$ cat src/rtl/alu_pkg.sv
// Purpose : shared opcode encoding, flag bit positions and opcode class helper for the pipelined ALU.
// Latency : n/a (type and function definitions only).
// Backpr. : n/a.
package alu_pkg;

   typedef enum logic [3:0] {
      TFRA  = 4'd0,
      ADD   = 4'd1,
      SUB   = 4'd2,
      INCRA = 4'd3,
      DECRA = 4'd4,
      INCRB = 4'd5,
      DECRB = 4'd6,
      TFRB  = 4'd7,
      OR_G  = 4'd8,
      XOR_G = 4'd9,
      AND_G = 4'd10,
      NOT_G = 4'd11
   } opcode_e;

   // Bit positions inside the 4-bit {V,N,C,Z} flag vector.
   localparam int FLAG_Z = 0;
   localparam int FLAG_C = 1;
   localparam int FLAG_N = 2;
   localparam int FLAG_V = 3;

   // Encodings at or above this value are reported as illegal.
   localparam int NUM_OPS = 12;

   function automatic logic is_arith(opcode_e op);
      return (op == ADD)   || (op == SUB)   || (op == INCRA) ||
             (op == DECRA) || (op == INCRB) || (op == DECRB);
   endfunction

endpackage

$ cat src/rtl/alu_pipe_exec.sv
// Purpose : combinational ALU datapath computing result, {V,N,C,Z} flags and illegal bit from stage-1 registers.
// Latency : 0 cycles (pure combinational).
// Backpr. : none; the enclosing pipeline decides when the outputs are captured.
// Ports   : a_i/b_i operands, op_i opcode; result_o (MSB = carry/borrow), flags_o {V,N,C,Z}, illegal_o.
// Build   : define ALU_SATURATE_EN to clamp arithmetic on carry/borrow instead of wrapping.
module alu_pipe_exec
   import alu_pkg::*;
#(
   parameter int DATA_WIDTH   = 8,
   parameter int OPCODE_WIDTH = 4
) (
   input  logic [DATA_WIDTH-1:0]   a_i,
   input  logic [DATA_WIDTH-1:0]   b_i,
   input  logic [OPCODE_WIDTH-1:0] op_i,
   output logic [DATA_WIDTH:0]     result_o,
   output logic [3:0]              flags_o,
   output logic                    illegal_o
);

   localparam int W = DATA_WIDTH;

   opcode_e      op;
   logic         arith;
   logic         sub_en;
   logic [W-1:0] x;
   logic [W-1:0] y;
   logic [W:0]   sum;
   logic         carry;
   logic         ovf;
   logic [W-1:0] lo;

   always_comb begin
      illegal_o = (op_i >= OPCODE_WIDTH'(NUM_OPS));
      // Illegal encodings behave exactly like a transfer of A.
      op        = illegal_o ? TFRA : opcode_e'(op_i[3:0]);
      arith     = is_arith(op);
      sub_en    = (op == SUB) || (op == DECRA) || (op == DECRB);

      // One shared adder: INC/DEC are ADD/SUB with a constant 1 as second operand.
      x   = ((op == INCRB) || (op == DECRB)) ? b_i : a_i;
      y   = ((op == ADD) || (op == SUB)) ? b_i : W'(1);
      // Zero-extended subtract leaves the borrow in the top bit.
      sum = sub_en ? ({1'b0, x} - {1'b0, y}) : ({1'b0, x} + {1'b0, y});

      carry = arith & sum[W];
      ovf   = arith & (sub_en ? (x[W-1] != y[W-1]) : (x[W-1] == y[W-1]))
                    & (sum[W-1] != x[W-1]);

      case (op)
         ADD, SUB, INCRA, DECRA, INCRB, DECRB: lo = sum[W-1:0];
         TFRB:    lo = b_i;
         OR_G:    lo = a_i | b_i;
         XOR_G:   lo = a_i ^ b_i;
         AND_G:   lo = a_i & b_i;
         NOT_G:   lo = ~a_i;
         default: lo = a_i;
      endcase

`ifdef ALU_SATURATE_EN
      // Unsigned clamp; the carry/borrow bit and V still describe the raw operation.
      if (carry) begin
         lo = sub_en ? '0 : '1;
      end
`else
`endif

      result_o         = {carry, lo};
      flags_o          = '0;
      flags_o[FLAG_Z]  = (lo == '0);
      flags_o[FLAG_C]  = carry;
      flags_o[FLAG_N]  = lo[W-1];
      flags_o[FLAG_V]  = ovf;
   end

endmodule

$ cat src/rtl/alu_pipe.sv
// Purpose : 2-stage valid/ready pipelined ALU (S1 = operand registers, S2 = result registers).
// Latency : a beat presented with in_valid&&in_ready in cycle k shows on the outputs in cycle k+2.
// Backpr. : out_ready=0 freezes S2 outputs; S1 holds and in_ready falls once S1 is occupied.
// Ports   : clk, rst (sync, active-high); in_valid/in_ready with a_in, b_in, opcode_in;
//           out_valid/out_ready with result_out (MSB = carry/borrow), flags_out {V,N,C,Z}, illegal_out.
// Build   : ALU_SATURATE_EN selects clamping arithmetic in alu_pipe_exec; ports and latency unchanged.
module alu_pipe
   import alu_pkg::*;
#(
   parameter int DATA_WIDTH   = 8,
   parameter int OPCODE_WIDTH = 4
) (
   input  logic                    clk,
   input  logic                    rst,
   input  logic                    in_valid,
   output logic                    in_ready,
   input  logic [DATA_WIDTH-1:0]   a_in,
   input  logic [DATA_WIDTH-1:0]   b_in,
   input  logic [OPCODE_WIDTH-1:0] opcode_in,
   output logic                    out_valid,
   input  logic                    out_ready,
   output logic [DATA_WIDTH:0]     result_out,
   output logic [3:0]              flags_out,
   output logic                    illegal_out
);

   localparam int W = DATA_WIDTH;

   logic                    s1_vld_q, s1_vld_d;
   logic [W-1:0]            s1_a_q, s1_a_d;
   logic [W-1:0]            s1_b_q, s1_b_d;
   logic [OPCODE_WIDTH-1:0] s1_op_q, s1_op_d;

   logic                    s2_vld_q, s2_vld_d;
   logic [W:0]              s2_res_q, s2_res_d;
   logic [3:0]              s2_flags_q, s2_flags_d;
   logic                    s2_ill_q, s2_ill_d;

   logic                    s1_adv;
   logic                    s2_adv;

   logic [W:0]              exe_res;
   logic [3:0]              exe_flags;
   logic                    exe_ill;

   alu_pipe_exec #(
      .DATA_WIDTH   (DATA_WIDTH),
      .OPCODE_WIDTH (OPCODE_WIDTH)
   ) u_exec (
      .a_i       (s1_a_q),
      .b_i       (s1_b_q),
      .op_i      (s1_op_q),
      .result_o  (exe_res),
      .flags_o   (exe_flags),
      .illegal_o (exe_ill)
   );

   always_comb begin
      // S2 moves when empty or drained this cycle; S1 may then refill in the same cycle.
      s2_adv   = !s2_vld_q || out_ready;
      s1_adv   = !s1_vld_q || s2_adv;
      in_ready = s1_adv;

      s1_vld_d   = s1_vld_q;
      s1_a_d     = s1_a_q;
      s1_b_d     = s1_b_q;
      s1_op_d    = s1_op_q;
      s2_vld_d   = s2_vld_q;
      s2_res_d   = s2_res_q;
      s2_flags_d = s2_flags_q;
      s2_ill_d   = s2_ill_q;

      if (s2_adv) begin
         s2_vld_d = s1_vld_q;
         if (s1_vld_q) begin
            s2_res_d   = exe_res;
            s2_flags_d = exe_flags;
            s2_ill_d   = exe_ill;
         end
      end

      if (s1_adv) begin
         s1_vld_d = in_valid;
         if (in_valid) begin
            s1_a_d  = a_in;
            s1_b_d  = b_in;
            s1_op_d = opcode_in;
         end
      end
   end

   always_ff @(posedge clk) begin
      if (rst) begin
         s1_vld_q   <= 1'b0;
         s1_a_q     <= '0;
         s1_b_q     <= '0;
         s1_op_q    <= '0;
         s2_vld_q   <= 1'b0;
         s2_res_q   <= '0;
         s2_flags_q <= '0;
         s2_ill_q   <= 1'b0;
      end else begin
         s1_vld_q   <= s1_vld_d;
         s1_a_q     <= s1_a_d;
         s1_b_q     <= s1_b_d;
         s1_op_q    <= s1_op_d;
         s2_vld_q   <= s2_vld_d;
         s2_res_q   <= s2_res_d;
         s2_flags_q <= s2_flags_d;
         s2_ill_q   <= s2_ill_d;
      end
   end

   assign out_valid   = s2_vld_q;
   assign result_out  = s2_res_q;
   assign flags_out   = s2_flags_q;
   assign illegal_out = s2_ill_q;

endmodule

$ cat config.mk
export PLATFORM = asap7
export DESIGN_NAME = alu_pipe
export DESIGN_NICKNAME = d
export VERILOG_FILES = /design/src/rtl/alu_pkg.sv /design/src/rtl/alu_pipe_exec.sv /design/src/rtl/alu_pipe.sv
export SDC_FILE = /design/constraint.sdc
export NUM_CORES = 1
export LEC_CHECK = 0
export ABC_AREA = 1
export CAP_MARGIN = 20
export CORE_ASPECT_RATIO = 1.2
export CORE_MARGIN = 3
export CORE_UTILIZATION = 60
export CORNER = BC
export CTS_BUF_LIST = BUFx8_ASAP7_75t_R
export DETAILED_ROUTE_END_ITERATION = 16
export DONT_BUFFER_PORTS = 1
export GPL_ROUTABILITY_DRIVEN = 1
export GPL_TIMING_DRIVEN = 0
export PLACE_DENSITY = 0.78
export SYNTH_ARGS = -nofsm -noshare
export SYNTH_HDL_FRONTEND = slang
export SYNTH_SLANG_ARGS = --single-unit
$ cat constraint.sdc
# times in ps, capacitances in fF
create_clock -name clk -period 490 [get_ports clk]
set_input_delay 49 -clock clk [delete_from_list [all_inputs] [get_ports clk]]
set_output_delay 49 -clock clk [all_outputs]
set_load 0.5 [all_outputs]
$ cat asap7_excerpts/config.mk
# From asap7/config.mk (excerpt)
# A value set with ?= is a default, which the design's own settings replace.
export DONT_USE_CELLS          = *x1p*_ASAP7* *xp*_ASAP7*
export DONT_USE_CELLS          += SDF* ICG*
export PLACE_DENSITY ?= 0.60
export MIN_ROUTING_LAYER       ?= M2
export MIN_CLK_ROUTING_LAYER   ?= M4
export MAX_ROUTING_LAYER       ?= M7
$ cat asap7_excerpts/tech.lef
# From asap7/lef/asap7_tech_1x_201209.lef (excerpt)
LAYER M1
  TYPE ROUTING ;
  DIRECTION VERTICAL ;
  PITCH 0.036 ;
  WIDTH 0.018 ;
END M1
LAYER M2
  TYPE ROUTING ;
  DIRECTION HORIZONTAL ;
  WIDTH 0.018 ;
  PITCH 0.045 0.036 ;
END M2
LAYER M3
  TYPE ROUTING ;
  DIRECTION VERTICAL ;
  PITCH 0.036 ;
  WIDTH 0.018 ;
END M3
LAYER M4
  TYPE ROUTING ;
  DIRECTION HORIZONTAL ;
  PITCH 0.048 ;
  WIDTH 0.024 ;
END M4
LAYER M5
  TYPE ROUTING ;
  DIRECTION VERTICAL ;
  PITCH 0.048 ;
  WIDTH 0.024 ;
END M5
LAYER M6
  TYPE ROUTING ;
  DIRECTION HORIZONTAL ;
  PITCH 0.064 ;
  WIDTH 0.032 ;
END M6
LAYER M7
  TYPE ROUTING ;
  DIRECTION VERTICAL ;
  PITCH 0.064 ;
  WIDTH 0.032 ;
  TYPE ROUTING ;
  DIRECTION VERTICAL ;
END M7
# From asap7/lef/asap7sc7p5t_28_R_1x_220121a.lef (excerpt)
SITE asap7sc7p5t
  CLASS CORE ;
  SIZE 0.054 BY 0.270 ;
END asap7sc7p5t
$ cat asap7_excerpts/setRC.tcl
# From asap7/setRC.tcl (excerpt)
# kohm/um and fF/um, for estimates until the routed wires are extracted.
set_layer_rc -layer M2 -resistance 4.62311E-02 -capacitance 1.84542E-01
set_layer_rc -layer M3 -resistance 3.63251E-02 -capacitance 1.53955E-01
set_layer_rc -layer M4 -resistance 2.03083E-02 -capacitance 1.89434E-01
set_layer_rc -layer M5 -resistance 1.93005E-02 -capacitance 1.71593E-01
set_layer_rc -layer M6 -resistance 1.18619E-02 -capacitance 1.76146E-01
set_layer_rc -layer M7 -resistance 1.25311E-02 -capacitance 1.47030E-01
set_wire_rc -signal -resistance 3.23151E-02 -capacitance 1.73323E-01
set_wire_rc -clock -resistance 5.13971E-02 -capacitance 1.44549E-01
$ cat asap7_excerpts/cells.lib
/* Parts of the Liberty data used for synthesis and timing (excerpt, values as in the source). It
   holds, for a selection of cell families, the type with the most instances after synthesis of the
   first run. Some cells of the worst setup path after synthesis of the first run are included.
   Delay tables are given for some arcs of that path, cut to the rows and columns near its slews and
   loads. Of an arc's conditions, only those that set its delay on the path are kept. Further tables
   are examples, with their first few index points only. Units and nominal conditions, the same in
   each file, are given once. Everything else is left out. */
/* asap7/lib/NLDM/asap7sc7p5t_AO_RVT_FF_nldm_211120.lib.gz */
library (asap7sc7p5t_AO_RVT_FF_nldm_211120) {
  delay_model : table_lookup;
  capacitive_load_unit (1,ff);
  leakage_power_unit : "1pW";
  time_unit : "1ps";
  voltage_unit : "1V";
  nom_temperature : 0;
  nom_voltage : 0.77;
  operating_conditions (PVT_0P77V_0C) {
    process : 1;
    temperature : 0;
    voltage : 0.77;
  }
  lu_table_template (delay_template_7x7_x1) {
    variable_1 : input_net_transition;
    variable_2 : total_output_net_capacitance;
  }
  cell (AOI21x1_ASAP7_75t_R) {
    area : 0.11664;
    pin (Y) {
      direction : output;
      function : "(!A1 * !B) + (!A2 * !B)";
      max_capacitance : 23.04;
      timing () {
        related_pin : "B";
        timing_sense : negative_unate;
        timing_type : combinational;
        when : "(A1 * !A2)";
        cell_rise (delay_template_7x7_x1) {
          index_1 ("5, 10, 20, 40");
          index_2 ("0.72, 1.44, 2.88");
          values ( \
            "7.57425, 9.47029, 13.229", \
            "9.04459, 10.9626, 14.6989", \
            "11.4443, 13.8547, 17.8818", \
            "14.6526, 17.8209, 23.0963" \
          );
        }
      }
    }
    pin (A1) {
      direction : input;
      capacitance : 1.23979;
    }
    pin (A2) {
      direction : input;
      capacitance : 1.08977;
    }
    pin (B) {
      direction : input;
      capacitance : 1.24162;
    }
  }
}
/* asap7/lib/NLDM/asap7sc7p5t_INVBUF_RVT_FF_nldm_220122.lib.gz */
library (asap7sc7p5t_INVBUF_RVT_FF_nldm_211120) {
  lu_table_template (delay_template_7x7_x1) {
    variable_1 : input_net_transition;
    variable_2 : total_output_net_capacitance;
  }
  cell (BUFx6f_ASAP7_75t_R) {
    area : 0.1458;
    pin (Y) {
      direction : output;
      function : "A";
      max_capacitance : 184.32;
      timing () {
        related_pin : "A";
        timing_sense : positive_unate;
        timing_type : combinational;
        cell_rise (delay_template_7x7_x1) {
          index_1 ("20, 40");
          index_2 ("2.88, 5.76, 11.52");
          values ( \
            "15.2904, 17.0001, 19.9247", \
            "18.7636, 20.5212, 23.5191" \
          );
        }
      }
    }
    pin (A) {
      direction : input;
      capacitance : 1.33316;
    }
  }
  cell (INVx1_ASAP7_75t_R) {
    area : 0.04374;
    leakage_power () {
      value : 32.6162;
    }
    pin (Y) {
      direction : output;
      function : "!A";
      max_capacitance : 46.08;
      timing () {
        related_pin : "A";
        timing_sense : negative_unate;
        timing_type : combinational;
        cell_rise (delay_template_7x7_x1) {
          index_1 ("5, 10, 20, 40");
          index_2 ("0.72, 1.44, 2.88");
          values ( \
            "5.14806, 7.10554, 10.9386", \
            "6.61307, 8.77241, 12.5882", \
            "8.68634, 11.5546, 16.0743", \
            "11.5826, 15.3862, 21.4407" \
          );
        }
      }
    }
    pin (A) {
      direction : input;
      capacitance : 0.683716;
    }
  }
}
/* asap7/lib/NLDM/asap7sc7p5t_SIMPLE_RVT_FF_nldm_211120.lib.gz */
library (asap7sc7p5t_SIMPLE_RVT_FF_nldm_250407) {
  lu_table_template (delay_template_7x7) {
    variable_1 : input_net_transition;
    variable_2 : total_output_net_capacitance;
  }
  cell (FAx1_ASAP7_75t_R) {
    area : 0.20412;
    pin (CON) {
      direction : output;
      function : "(!A * !B) + (!A * !CI) + (!B * !CI)";
      max_capacitance : 46.08;
    }
    pin (SN) {
      direction : output;
      function : "(A * B * !CI) + (A * !B * CI) + (!A * B * CI) + (!A * !B * !CI)";
      max_capacitance : 46.08;
      timing () {
        related_pin : "CON";
        timing_sense : negative_unate;
        timing_type : combinational_rise;
        when : "(!A * !B * CI)";
        cell_rise (delay_template_7x7) {
          index_1 ("20, 40, 80, 160");
          index_2 ("0.72, 1.44");
          values ( \
            "12.8218, 16.15", \
            "16.6515, 21.0538", \
            "21.8325, 27.6352", \
            "29.0808, 36.6809" \
          );
        }
      }
    }
    pin (A) {
      direction : input;
      capacitance : 2.04328;
    }
    pin (B) {
      direction : input;
      capacitance : 2.24198;
    }
    pin (CI) {
      direction : input;
      capacitance : 1.65129;
    }
  }
  cell (NAND2x1_ASAP7_75t_R) {
    area : 0.08748;
    cell_leakage_power : 73.0228;
    leakage_power () {
      value : 73.0228;
    }
    pin (Y) {
      direction : output;
      function : "(!A) + (!B)";
      max_capacitance : 46.08;
    }
    pin (A) {
      direction : input;
      capacitance : 1.07898;
    }
    pin (B) {
      direction : input;
      capacitance : 1.08055;
    }
  }
  cell (NOR2x1_ASAP7_75t_R) {
    area : 0.08748;
    cell_leakage_power : 45.8729;
    leakage_power () {
      value : 45.8729;
    }
    pin (Y) {
      direction : output;
      function : "(!A * !B)";
      max_capacitance : 46.08;
    }
    pin (A) {
      direction : input;
      capacitance : 1.08944;
    }
    pin (B) {
      direction : input;
      capacitance : 1.10419;
    }
  }
  cell (OR4x1_ASAP7_75t_R) {
    area : 0.10206;
    pin (Y) {
      direction : output;
      function : "(A) + (B) + (C) + (D)";
      max_capacitance : 46.08;
      timing () {
        related_pin : "C";
        timing_sense : positive_unate;
        timing_type : combinational;
        cell_fall (delay_template_7x7) {
          index_1 ("10, 20");
          index_2 ("1.44, 2.88");
          values ( \
            "28.7735, 33.4832", \
            "30.5369, 35.2469" \
          );
        }
      }
    }
    pin (A) {
      direction : input;
      capacitance : 0.65693;
    }
    pin (B) {
      direction : input;
      capacitance : 0.613645;
    }
    pin (C) {
      direction : input;
      capacitance : 0.612334;
    }
    pin (D) {
      direction : input;
      capacitance : 0.630443;
    }
  }
}
/* asap7/lib/NLDM/asap7sc7p5t_SEQ_RVT_FF_nldm_220123.lib */
library (asap7sc7p5t_SEQ_RVT_FF_nldm_220123) {
  power_lut_template (passive_power_template_7x1) {
    variable_1 : input_transition_time;
  }
  cell (DFFHQNx1_ASAP7_75t_R) {
    area : 0.2916;
    leakage_power () {
      value : 150.698;
    }
    pin (QN) {
      direction : output;
      function : "IQN";
      max_capacitance : 46.08;
    }
    pin (CLK) {
      direction : input;
      capacitance : 0.52201;
      internal_power () {
        when : "(!D * !QN)";
        fall_power (passive_power_template_7x1) {
          index_1 ("5, 10, 20");
          values ( \
            "0.729938, 0.724046, 0.718802" \
          );
        }
      }
    }
    pin (D) {
      direction : input;
      capacitance : 0.62135;
    }
    ff (IQN,IQNN) {
      clocked_on : "CLK";
      next_state : "!D";
    }
  }
}
Use of the excerpt's cells after synthesis of the first run
Instances and area: INVx1 (number 59, area 2.581 sq um); NAND2x1 (number 54, area 4.724 sq um); NOR2x1 (number 39, area 3.412 sq um); DFFHQNx1 (number 34, area 9.914 sq um); AOI21x1 (number 33, area 3.849 sq um); BUFx6f (number 6, area 0.875 sq um); OR4x1 (number 5, area 0.510 sq um); FAx1 (number 2, area 0.408 sq um); other types (29) (number 173, area 19.056 sq um); total (number 405, area 45.329 sq um).

Slew, load and delay along the worst setup path after synthesis of the first run
Ideal clock, no wire load.

Kind: register to register. Launch clock arrival: 0.0 ps.

Arcs: DFFHQNx1 (pins CLK to QN, edge in and out rise to fall, input slew 0.0 ps, fanout 1, load capacitance 1.33 fF, cell delay 33.7 ps, output arrival 33.7 ps); BUFx6f (pins A to Y, edge in and out fall to fall, input slew 16.7 ps, fanout 6, load capacitance 9.78 fF, cell delay 18.9 ps, output arrival 52.7 ps); NOR2x1 (pins A to Y, edge in and out fall to rise, input slew 11.9 ps, fanout 3, load capacitance 3.89 fF, cell delay 16.9 ps, output arrival 69.6 ps); NOR2x2 (pins A to Y, edge in and out rise to fall, input slew 26.2 ps, fanout 2, load capacitance 1.91 fF, cell delay 12.5 ps, output arrival 82.0 ps); INVx1 (pins A to Y, edge in and out fall to rise, input slew 13.4 ps, fanout 2, load capacitance 2.30 fF, cell delay 12.2 ps, output arrival 94.2 ps); NAND2x1 (pins A to Y, edge in and out rise to fall, input slew 16.8 ps, fanout 1, load capacitance 2.22 fF, cell delay 10.9 ps, output arrival 105.1 ps); NAND2x2 (pins B to Y, edge in and out fall to rise, input slew 16.8 ps, fanout 6, load capacitance 5.85 fF, cell delay 16.5 ps, output arrival 121.6 ps); BUFx6f (pins A to Y, edge in and out rise to rise, input slew 24.8 ps, fanout 10, load capacitance 8.17 fF, cell delay 19.1 ps, output arrival 140.6 ps); AO21x1 (pins A1 to Y, edge in and out rise to rise, input slew 12.0 ps, fanout 1, load capacitance 0.63 fF, cell delay 13.2 ps, output arrival 153.8 ps); AO21x1 (pins B to Y, edge in and out rise to rise, input slew 7.7 ps, fanout 2, load capacitance 2.74 fF, cell delay 16.8 ps, output arrival 170.6 ps); FAx1 (pins CI to CON, edge in and out rise to fall, input slew 19.9 ps, fanout 2, load capacitance 2.06 fF, cell delay 21.1 ps, output arrival 191.7 ps); INVx1 (pins A to Y, edge in and out fall to rise, input slew 30.4 ps, fanout 2, load capacitance 2.62 fF, cell delay 17.9 ps, output arrival 209.6 ps); FAx1 (pins A to CON, edge in and out rise to fall, input slew 22.6 ps, fanout 4, load capacitance 3.63 fF, cell delay 26.9 ps, output arrival 236.5 ps); FAx1 (pins CON to SN, edge in and out fall to rise, input slew 43.6 ps, fanout 1, load capacitance 1.05 fF, cell delay 19.2 ps, output arrival 255.7 ps); NOR2x1 (pins A to Y, edge in and out rise to fall, input slew 32.3 ps, fanout 1, load capacitance 0.61 fF, cell delay 12.3 ps, output arrival 267.9 ps); OR4x1 (pins C to Y, edge in and out fall to fall, input slew 13.0 ps, fanout 2, load capacitance 1.52 fF, cell delay 29.6 ps, output arrival 297.5 ps); NOR2x1 (pins A to Y, edge in and out fall to rise, input slew 14.1 ps, fanout 1, load capacitance 1.08 fF, cell delay 9.8 ps, output arrival 307.3 ps); NAND2x1 (pins A to Y, edge in and out rise to fall, input slew 12.6 ps, fanout 1, load capacitance 1.24 fF, cell delay 8.1 ps, output arrival 315.4 ps); AOI21x1 (pins B to Y, edge in and out fall to rise, input slew 13.2 ps, fanout 1, load capacitance 1.08 fF, cell delay 10.8 ps, output arrival 326.2 ps); NAND2x1 (pins B to Y, edge in and out rise to fall, input slew 13.4 ps, fanout 1, load capacitance 1.24 fF, cell delay 8.1 ps, output arrival 334.3 ps); AOI21x1 (pins B to Y, edge in and out fall to rise, input slew 10.3 ps, fanout 1, load capacitance 1.38 fF, cell delay 10.9 ps, output arrival 345.2 ps); NAND3x1 (pins B to Y, edge in and out rise to fall, input slew 14.4 ps, fanout 1, load capacitance 1.09 fF, cell delay 8.8 ps, output arrival 354.0 ps); AOI21x1 (pins A2 to Y, edge in and out fall to rise, input slew 13.1 ps, fanout 1, load capacitance 0.62 fF, cell delay 9.0 ps, output arrival 363.1 ps).

Arrival time: 363.1 ps. Data required time: 475.2 ps. Path slack: 112.1 ps.

==> results of run 1 <==
worst max-delay path, cell delays in order, from the launching register on:
cell and delay [ps]:
DFFHQNx1 38, BUFx6f 19, NOR2x1 19, NOR2x2 14
INVx1 13, NAND2x1 11, NAND2x2 18, BUFx6f 20
AO21x1 14, AO21x1 18, FAx1 23, INVx1 19
FAx1 52, NOR2x1 15, OR4x1 32, NOR2x1 11
NAND2x1 8, AOI21x1 12, NAND2x1 9, AOI21x1 12
NAND3x1 10, AOI21x1 10
registers in the layout (all words and copies together), names as in the netlist:
name         flops
flags_out        3
illegal_out      1
out_valid        1
result_out       8
s1_a_q           8
s1_b_q           8
s1_op_q          4
s1_vld_q         1
cell families after synthesis:
logic type      Yosys count  share of synthesized area
fa+ha+maj                 2                    0.00901
compound gates          132                      0.327
buf+inv                  91                      0.118
flops                    34                      0.219
xor+xnor                  7                     0.0248
simple gates            139                      0.302
report_power, final:
| part | total, uW | leakage [uW] | internal, uW | switching (uW) |
|---|---|---|---|---|
| logic | 167 | 0.0235 | 65.1 | 102 |
| clock network | 111 | 0.00122 | 73.4 | 37.2 |
| registers | 121 | 0.00548 | 114 | 7.32 |
how the worst min path moves through the flow:
stage,end,slack [ps],cells past startpoint
after floorplan,result_out[0],44,2
after global placement,result_out[7],45,2
after detailed placement,result_out[6],45,2
after CTS,s1_vld_q,16,1
after global routing,s1_vld_q,15,1
final,s1_vld_q,16,1
cell usage after synthesis (6+ instances only):
library cell and instances:
INVx2 6, OAI21x1 27, NAND2x2 6, NOR2x1 39, BUFx2 15, OA211x2 23, AND2x2 9, OA21x2 12
NAND3x1 6, AOI21x1 33, NAND2x1 54, NOR2x2 6, BUFx6f 6, INVx1 59, AO21x1 23, AND3x1 8
DFFHQNx1 34
through the flow:
| step | area [um2] | power (uW) | worst slack [ps] |
|---|---|---|---|
| after floorplan | 45.3 | 276 | 112 |
| after global placement | 47.3 | 289 | 80.6 |
| after detailed placement | 47.3 | 291 | 78.2 |
| after CTS | 48.7 | 400 | 78.5 |
| after global routing | 48.7 | 411 | 59.7 |
| final | 48.7 | 398 | 78.9 |
metal layers:
layer / up-vias / GRT usage / routed length (um)
M7: - / 0 / 0
M4: 36 / 0.0242 / 108
M3: 179 / 0.110 / 470
M1: 1338 / - / -
M5: 0 / 0.0214 / 55
M6: 0 / 0 / 0
M2: 1721 / 0.0990 / 303
layout make-up:
cell class              count  area share
well taps                  68      0.0407
flip-flops and latches     34       0.204
multi-input cells         280       0.617
clock buffers               8      0.0287
inverters                  69      0.0676
plain buffers              22      0.0422
==> results.json, run 1 <==
{
  "outcome": "completed",
  "synth_area_leader_cell": "DFFHQNx1",
  "fillers": 442,
  "cp_data_required_time_ps": 517,
  "setup_tns_ps": 0,
  "rr_startpoint": "s1_op_q[2]",
  "min_period_over_period": 0.839,
  "drive_above_1_share": 0.259,
  "grtUsageTotal": 0.0526,
  "startpoint": "s1_op_q[2]",
  "holdBufCountCts": 0,
  "path_class": "flop to flop",
  "placedCellCount": 473,
  "crit_path_end_kind": "flop",
  "route.detailed.drc": 0,
  "initial_core_util": 0.626,
  "root_buffer": "BUFx8",
  "synth-seq-area-share": 0.219,
  "multiInputGateArea_um2": 30.1,
  "min_path_type": "primary input to flop",
  "synthArstFlopShare": 0,
  "setup_viol": 0,
  "arrival_ps": 438,
  "overflow": 0,
  "cp-endpoint": "flags_out[0]",
  "max_freq_mhz": 2430,
  "r2r-end": "flags_out[0]",
  "wire_per_inst_um": 1.95,
  "worst_ir_drop_vdd_uv": 2080,
  "synth.net_count": 431,
  "die-area_um2": 216,
  "syn-instance-count": 405,
  "whs_ps": 16.0,
  "slew_viol_final": 0,
  "grt_setup_unrepaired": "no",
  "post-route-min-period_ps": 411,
  "seq_area_um2": 9.91,
  "num_io_pins": 40,
  "yosysWarningCount": 1,
  "gp_congestion": 0.563,
  "yosysTopAreaCellShare": 0.219,
  "synth_area_per_cell_um2": 0.112,
  "ff2ff_path_depth": 21,
  "clk_latency_ps": 36,
  "numCtsBuffers": 5,
  "p_leak_uw": 0.0302,
  "post-dp-hpwl_um": 798,
  "core_area_um2": 72.4,
  "die_height_um": 15.5,
  "synth_area_um2": 45.3,
  "chipWidth_um": 13.9,
  "cts_sinks": 34,
  "area_growth_pct": 7.46,
  "ys_seq_elements": 34,
  "nets": 438,
  "finClkSkew_ps": 1.86,
  "tightest_slew_ps": 75.7,
  "rows": 34,
  "synthDistinctLibCells": 37,
  "grt_pass1_wl_um": 1500,
  "drt-total-wl_um": 937,
  "num_vias": 3274,
  "utilization": 0.673,
  "finalHoldViolCount": 0,
  "post_cts_resized": 0,
  "crit_fanout": 10,
  "synthFlopType": "DFFHQNx1",
  "io_buffer_count": 0,
  "htree_levels": 2,
  "layout_common_cells": "INVx1 (59), NAND2x1 (54), NOR2x1 (39), DFFHQNx1 (34), AOI21x1 (33)",
  "crit_path_start_kind": "flop",
  "hold_path_startpoint": "in_valid",
  "diodes": 0,
  "grt_pass1_vias": 3128,
  "r2r_slack_ps": 79,
  "clk_pin_slew_ps": 11,
  "clockBufferDepth": 2,
  "power.density_mw_per_mm2": 8180,
  "grt_max_degree": 11,
  "viasPerCell": 6.81,
  "cts_setup_buffers": 0,
  "first_pass_iters": 4,
  "final_cells": 481,
  "cap_violations": 0,
  "tritoncts": "built",
  "antenna_left": 0,
  "relSlewSlack": 0.763,
  "drt_iter0_drc": 42,
  "synth_area_leaders": "DFFHQNx1 (22%), NAND2x1 (10%), AOI21x1 (8.5%)",
  "final_common_cell": "INVx1"
}
(Power assumes the default switching activity.)
==> inputs of run 2 (changes only) <==
--- a/config.mk
+++ b/config.mk
@@ -9,14 +9,14 @@
 export CAP_MARGIN = 20
 export CORE_ASPECT_RATIO = 1.2
 export CORE_MARGIN = 3
-export CORE_UTILIZATION = 60
+export CORE_UTILIZATION = 59
 export CORNER = BC
 export CTS_BUF_LIST = BUFx8_ASAP7_75t_R
 export DETAILED_ROUTE_END_ITERATION = 16
 export DONT_BUFFER_PORTS = 1
 export GPL_ROUTABILITY_DRIVEN = 1
 export GPL_TIMING_DRIVEN = 0
-export PLACE_DENSITY = 0.78
+export PLACE_DENSITY = 0.8
 export SYNTH_ARGS = -nofsm -noshare
 export SYNTH_HDL_FRONTEND = slang
 export SYNTH_SLANG_ARGS = --single-unit
==> constraint.sdc (replaced) <==
# times in ps, capacitances in fF
create_clock -name clk -period 349 [get_ports clk]
set_input_delay 34.9 -clock clk [delete_from_list [all_inputs] [get_ports clk]]
set_output_delay 34.9 -clock clk [all_outputs]
set_load 0.5 [all_outputs]
==> results.json, run 2 (synthesis results as in run 1) <==
{
  "final.setup.worst_slack_ps": -4.94,
  "power.density_mw_per_mm2": 11000,
  "htree_levels": 2,
  "crit_family": "simple AND/OR/NAND/NOR gates",
  "cp-endpoint": "flags_out[0]",
  "area_growth_pct": 12.0,
  "finClkSkew_ps": 2.21,
  "die_height_um": 15.6,
  "tritoncts": "built",
  "p_leak_uw": 0.0322,
  "antenna_left": 0,
  "rows": 34,
  "clk_latency_ps": 37,
  "finalHoldViolCount": 0,
  "grt_pass1_vias": 3202,
  "wl_m3_um": 546,
  "drt-total-wl_um": 1020,
  "r2r_slack_ps": -5,
  "grt_pass1_wl_um": 1570,
  "grt_setup_unrepaired": "yes",
  "clk_pin_slew_ps": 13,
  "final_common_cell": "INVx1",
  "viasPerCell": 6.85,
  "io_buffer_count": 0,
  "cts_sinks": 34,
  "clockBufferDepth": 2,
  "placedCellCount": 473,
  "root_buffer": "BUFx8",
  "crit_path_end_kind": "flop",
  "grtUsageTotal": 0.0550,
  "overflow": 0,
  "ff2ff_path_depth": 20,
  "layout_common_cells": "INVx1 (58), NAND2x1 (52), NOR2x1 (37), DFFHQNx1 (34), AOI21x1 (33)",
  "gp_congestion": 0.554,
  "slowest_delay_ps": 41,
  "r2r-end": "flags_out[0]",
  "route.detailed.drc": 0,
  "worstPathCellList": "BUFx6f, INVx5, NOR2x2, NOR2x2, INVx1, AOI21x1, NAND2x1, XOR2x2, FAx1, INVx1, FAx1, NOR2x1, OR4x1, NOR2x1, NAND2x1, AOI21x1, NAND2x1, AOI21x1, NAND3x1, AOI21x1",
  "drt_iter0_drc": 95,
  "setup_viol": 1,
  "worst-path-buf-inv": 4,
  "first_pass_iters": 3,
  "routed.top_layer": "M5",
  "initial_core_util": 0.622,
  "total_power_uw": 560,
  "max_freq_mhz": 2830,
  "cp_data_required_time_ps": 377,
  "startpoint": "s1_op_q[2]",
  "dp_slack_ps": -38.6,
  "wl_m4_um": 117,
  "num_vias": 3460,
  "arrival_ps": 382,
  "diodes": 0,
  "nets": 462,
  "cap_violations": 0,
  "cpMostUsedCell": "AOI21x1",
  "violations": "negative setup slack",
  "whs_ps": 5.93,
  "path_class": "flop to flop",
  "num_io_pins": 40,
  "crit_path_start_kind": "flop",
  "numCtsBuffers": 5,
  "worst_ir_drop_vdd_uv": 2550,
  "min_path_type": "primary input to flop",
  "core_area_um2": 72.9,
  "final_cells": 505,
  "tightest_slew_ps": 70.8,
  "drive_above_1_share": 0.314,
  "relSlewSlack": 0.779,
  "rr_startpoint": "s1_op_q[2]",
  "outcome": "complete, but fails checks",
  "slew_viol_final": 0,
  "post-dp-hpwl_um": 810,
  "wire_per_inst_um": 2.02,
  "wl_m2_um": 322,
  "chipWidth_um": 14.0,
  "grt_max_degree": 12,
  "post-route-min-period_ps": 354,
  "min_period_over_period": 1.01,
  "seq_area_um2": 9.91,
  "crit_fanout": 5,
  "multiInputGateArea_um2": 30.3,
  "slowest_stage": "FAx1",
  "path_depth": 20,
  "fillers": 381,
  "die-area_um2": 218
}
==> run 2: worst register-to-register path, delay by kind of cell, from the launching register on <==
family	cells	stage delay, ps
AND/OR/NAND/NOR	9	117
XOR/XNOR	1	29
flip-flops	1	39
AO/OA/AOI/OAI	4	47
buffers and inverters	4	57
adder cells (fa/ha/maj)	2	57
==> run 2: routing by layer <==
| metal | track usage | vias up |
|---|---|---|
| M7 | 0 | - |
| M6 | 0 | 0 |
| M5 | 0.0134 | 0 |
| M4 | 0.0251 | 33 |
| M3 | 0.125 | 208 |
| M2 | 0.100 | 1833 |
| M1 | - | 1386 |
==> run 2: through the flow <==
step	cell area, um2	TNS, ps	utilization
floorplan	45.5	-27.1	-
global placement	47.5	-107	0.651
detailed placement	47.5	-128	0.651
CTS	50.0	-7.06	0.685
global route	50.8	-29.5	0.697
finish	50.8	-4.94	0.697
==> run 2: cell type report <==
cell class	count	area share
multi-input combinational	280	0.597
clock inverter	2	0.00287
timing repair buffer	26	0.0445
sequential	34	0.195
buffer	20	0.0348
tap	68	0.0391
inverter	69	0.0658
clock buffer	6	0.0207
==> run 2: what timing repair did <==
item,in CTS,in global routing
pin swaps,13,12
hold buffers,0,1
gates resized for setup,2,1
setup endpoints to repair,6,3
setup buffers,15,10
cloned,0,0
endpoints found under the hold margin,0,1
==> run 2: power breakdown <==
part	switching, uW	total, uW	internal, uW
combinational	149	253	103
clock	57.0	137	80.2
sequential	10.7	170	160
==> run 2: worst min path at each step <==
stage / from / endpoint / slack [ps] / cells past startpoint
after floorplan: in_valid / s1_vld_q / 40 / 1
after global placement: in_valid / s1_vld_q / 40 / 1
after detailed placement: in_valid / s1_vld_q / 41 / 1
after CTS: in_valid / s1_vld_q / 2 / 1
after global routing: a_in[2] / s1_a_q[2] / 5 / 1
final: b_in[5] / s1_b_q[5] / 6 / 1
==> inputs of run 3 (changes only) <==
--- a/config.mk
+++ b/config.mk
@@ -6,7 +6,6 @@
 export NUM_CORES = 1
 export LEC_CHECK = 0
 export ABC_AREA = 1
-export CAP_MARGIN = 20
 export CORE_ASPECT_RATIO = 1.2
 export CORE_MARGIN = 3
 export CORE_UTILIZATION = 59
==> constraint.sdc (replaced) <==
# times in ps, capacitances in fF
create_clock -name clk -period 300 [get_ports clk]
set_input_delay 30 -clock clk [delete_from_list [all_inputs] [get_ports clk]]
set_output_delay 30 -clock clk [all_outputs]
set_load 0.5 [all_outputs]
==> results.json, run 3 (synthesis results as in run 1) <==
{
  "gp_congestion": 0.582,
  "rows": 34,
  "crit_path_end_kind": "flop",
  "setup_tns_ps": -317,
  "initial_core_util": 0.622,
  "clk_pin_slew_ps": 13,
  "drive_above_1_share": 0.322,
  "route.detailed.drc": 0,
  "clockBufferDepth": 2,
  "wire_per_inst_um": 1.98,
  "post-dp-hpwl_um": 798,
  "cap_violations": 0,
  "core_area_um2": 72.9,
  "htree_levels": 2,
  "first_pass_iters": 3,
  "chipWidth_um": 14.0,
  "diodes": 0,
  "slew_viol_final": 0,
  "finalHoldViolCount": 0,
  "root_buffer": "BUFx8",
  "post-route-min-period_ps": 365,
  "drt-total-wl_um": 1010,
  "overflow": 0,
  "num_io_pins": 40,
  "grt_pass1_vias": 3185,
  "arrival_ps": 393,
  "placedCellCount": 473,
  "numCtsBuffers": 5,
  "die_height_um": 15.6,
  "violations": "negative setup slack",
  "clk_latency_ps": 37,
  "final_common_cell": "INVx1",
  "min_period_over_period": 1.22,
  "setup_viol": 9,
  "die-area_um2": 218,
  "relSlewSlack": 0.765,
  "antenna_left": 0,
  "utilization": 0.703,
  "power.density_mw_per_mm2": 12800,
  "tightest_slew_ps": 75.2,
  "p_leak_uw": 0.0329,
  "tritoncts": "built",
  "layout_common_cells": "INVx1 (57), NAND2x1 (53), NOR2x1 (36), DFFHQNx1 (34), AOI21x1 (33)",
  "viasPerCell": 6.79,
  "crit_path_start_kind": "flop",
  "nets": 466,
  "num_vias": 3454,
  "final.setup.worst_slack_ps": -65.3,
  "max_freq_mhz": 2740,
  "outcome": "complete, but fails checks",
  "cts_sinks": 34,
  "min_path_type": "primary input to flop",
  "cp_data_required_time_ps": 328,
  "grt_pass1_wl_um": 1570,
  "io_buffer_count": 0,
  "worst_ir_drop_vdd_uv": 3660,
  "path_class": "flop to flop",
  "grtUsageTotal": 0.0551,
  "whs_ps": 0.994,
  "drt_iter0_drc": 77,
  "grt_setup_unrepaired": "yes",
  "finClkSkew_ps": 1.95,
  "crit_fanout": 6,
  "final_cells": 509,
  "grt_max_degree": 12,
  "area_growth_pct": 13.0
}
run 3: cell types whose count changed in the layout (fill, tap and decap cells not counted), sizes merged:
cell  change
BUF       +4
run 3: what timing repair did:
| action | 4_1_cts | 5_1_grt |
|---|---|---|
| pin swaps | 22 | 14 |
| endpoints found under the setup margin | 9 | 9 |
| setup buffers | 20 | 6 |
| endpoints found under the hold margin | 1 | 1 |
| resized for setup | 2 | 1 |
| hold buffers | 1 | 1 |
run 3: final timing paths:
| kind | startpoint | to | slack, ps | cells after the start |
|---|---|---|---|---|
| worst max-delay path | s1_op_q[3] | flags_out[0] | -65 | 20 |
| worst min-delay path | b_in[5] | s1_b_q[5] | 1 | 1 |
| worst min register to register | result_out[4] | result_out[4] | 46 | 2 |
| worst max register to register | s1_op_q[3] | flags_out[0] | -65 | 20 |
run 3: layer usage:
layer  vias to the layer above  wire (um)  GRT usage
M1                        1394          -          -
M2                        1842        326      0.103
M7                           -          0          0
M6                           0          0          0
M4                          38         98     0.0258
M3                         180        532      0.118
M5                           0         53     0.0203
run 3: cell type report:
class | count | area, um2
clock inverter | 2 | 0.146
tap | 68 | 1.98
buffer | 22 | 2.06
timing repair buffer | 28 | 2.42
fill | 414 | 21.6
clock buffer | 6 | 1.05
multi-input combinational | 280 | 30.3
inverter | 69 | 3.35
sequential | 34 | 9.91
run 3: worst max-delay path, cell delays in order (launching register included):
cell and delay, ps:
DFFHQNx1 38, BUFx6f 19, OAI21x1 13, NOR2x1 14, OAI21x1 15, BUFx6f 16, NOR2x2 8, AO21x1 18
AO21x2 21, FAx1 22, INVx1 18, FAx1 39, NOR2x1 14, OR4x1 29, NOR2x1 10, NAND2x1 8
AOI21x1 11, NAND2x1 9, AOI21x1 12, NAND3x1 9, AOI21x1 10
run 3: where the power goes:
part | leakage (uW) | switching, uW | internal (uW)
Sequential | 0.00548 | 12.2 | 186
Combinational | 0.0264 | 174 | 123
Clock | 0.00101 | 66.8 | 93.3
run 3: stage by stage:
| step | total power, uW | area (um2) | worst slack, ps |
|---|---|---|---|
| finish | 656 | 51.2 | -65.3 |
| global route | 676 | 51.2 | -79.4 |
| CTS | 649 | 50.6 | -64.9 |
| detailed placement | 477 | 47.5 | -94.8 |
| global placement | 474 | 47.5 | -90.5 |
| floorplan | 452 | 45.5 | -63.6 |
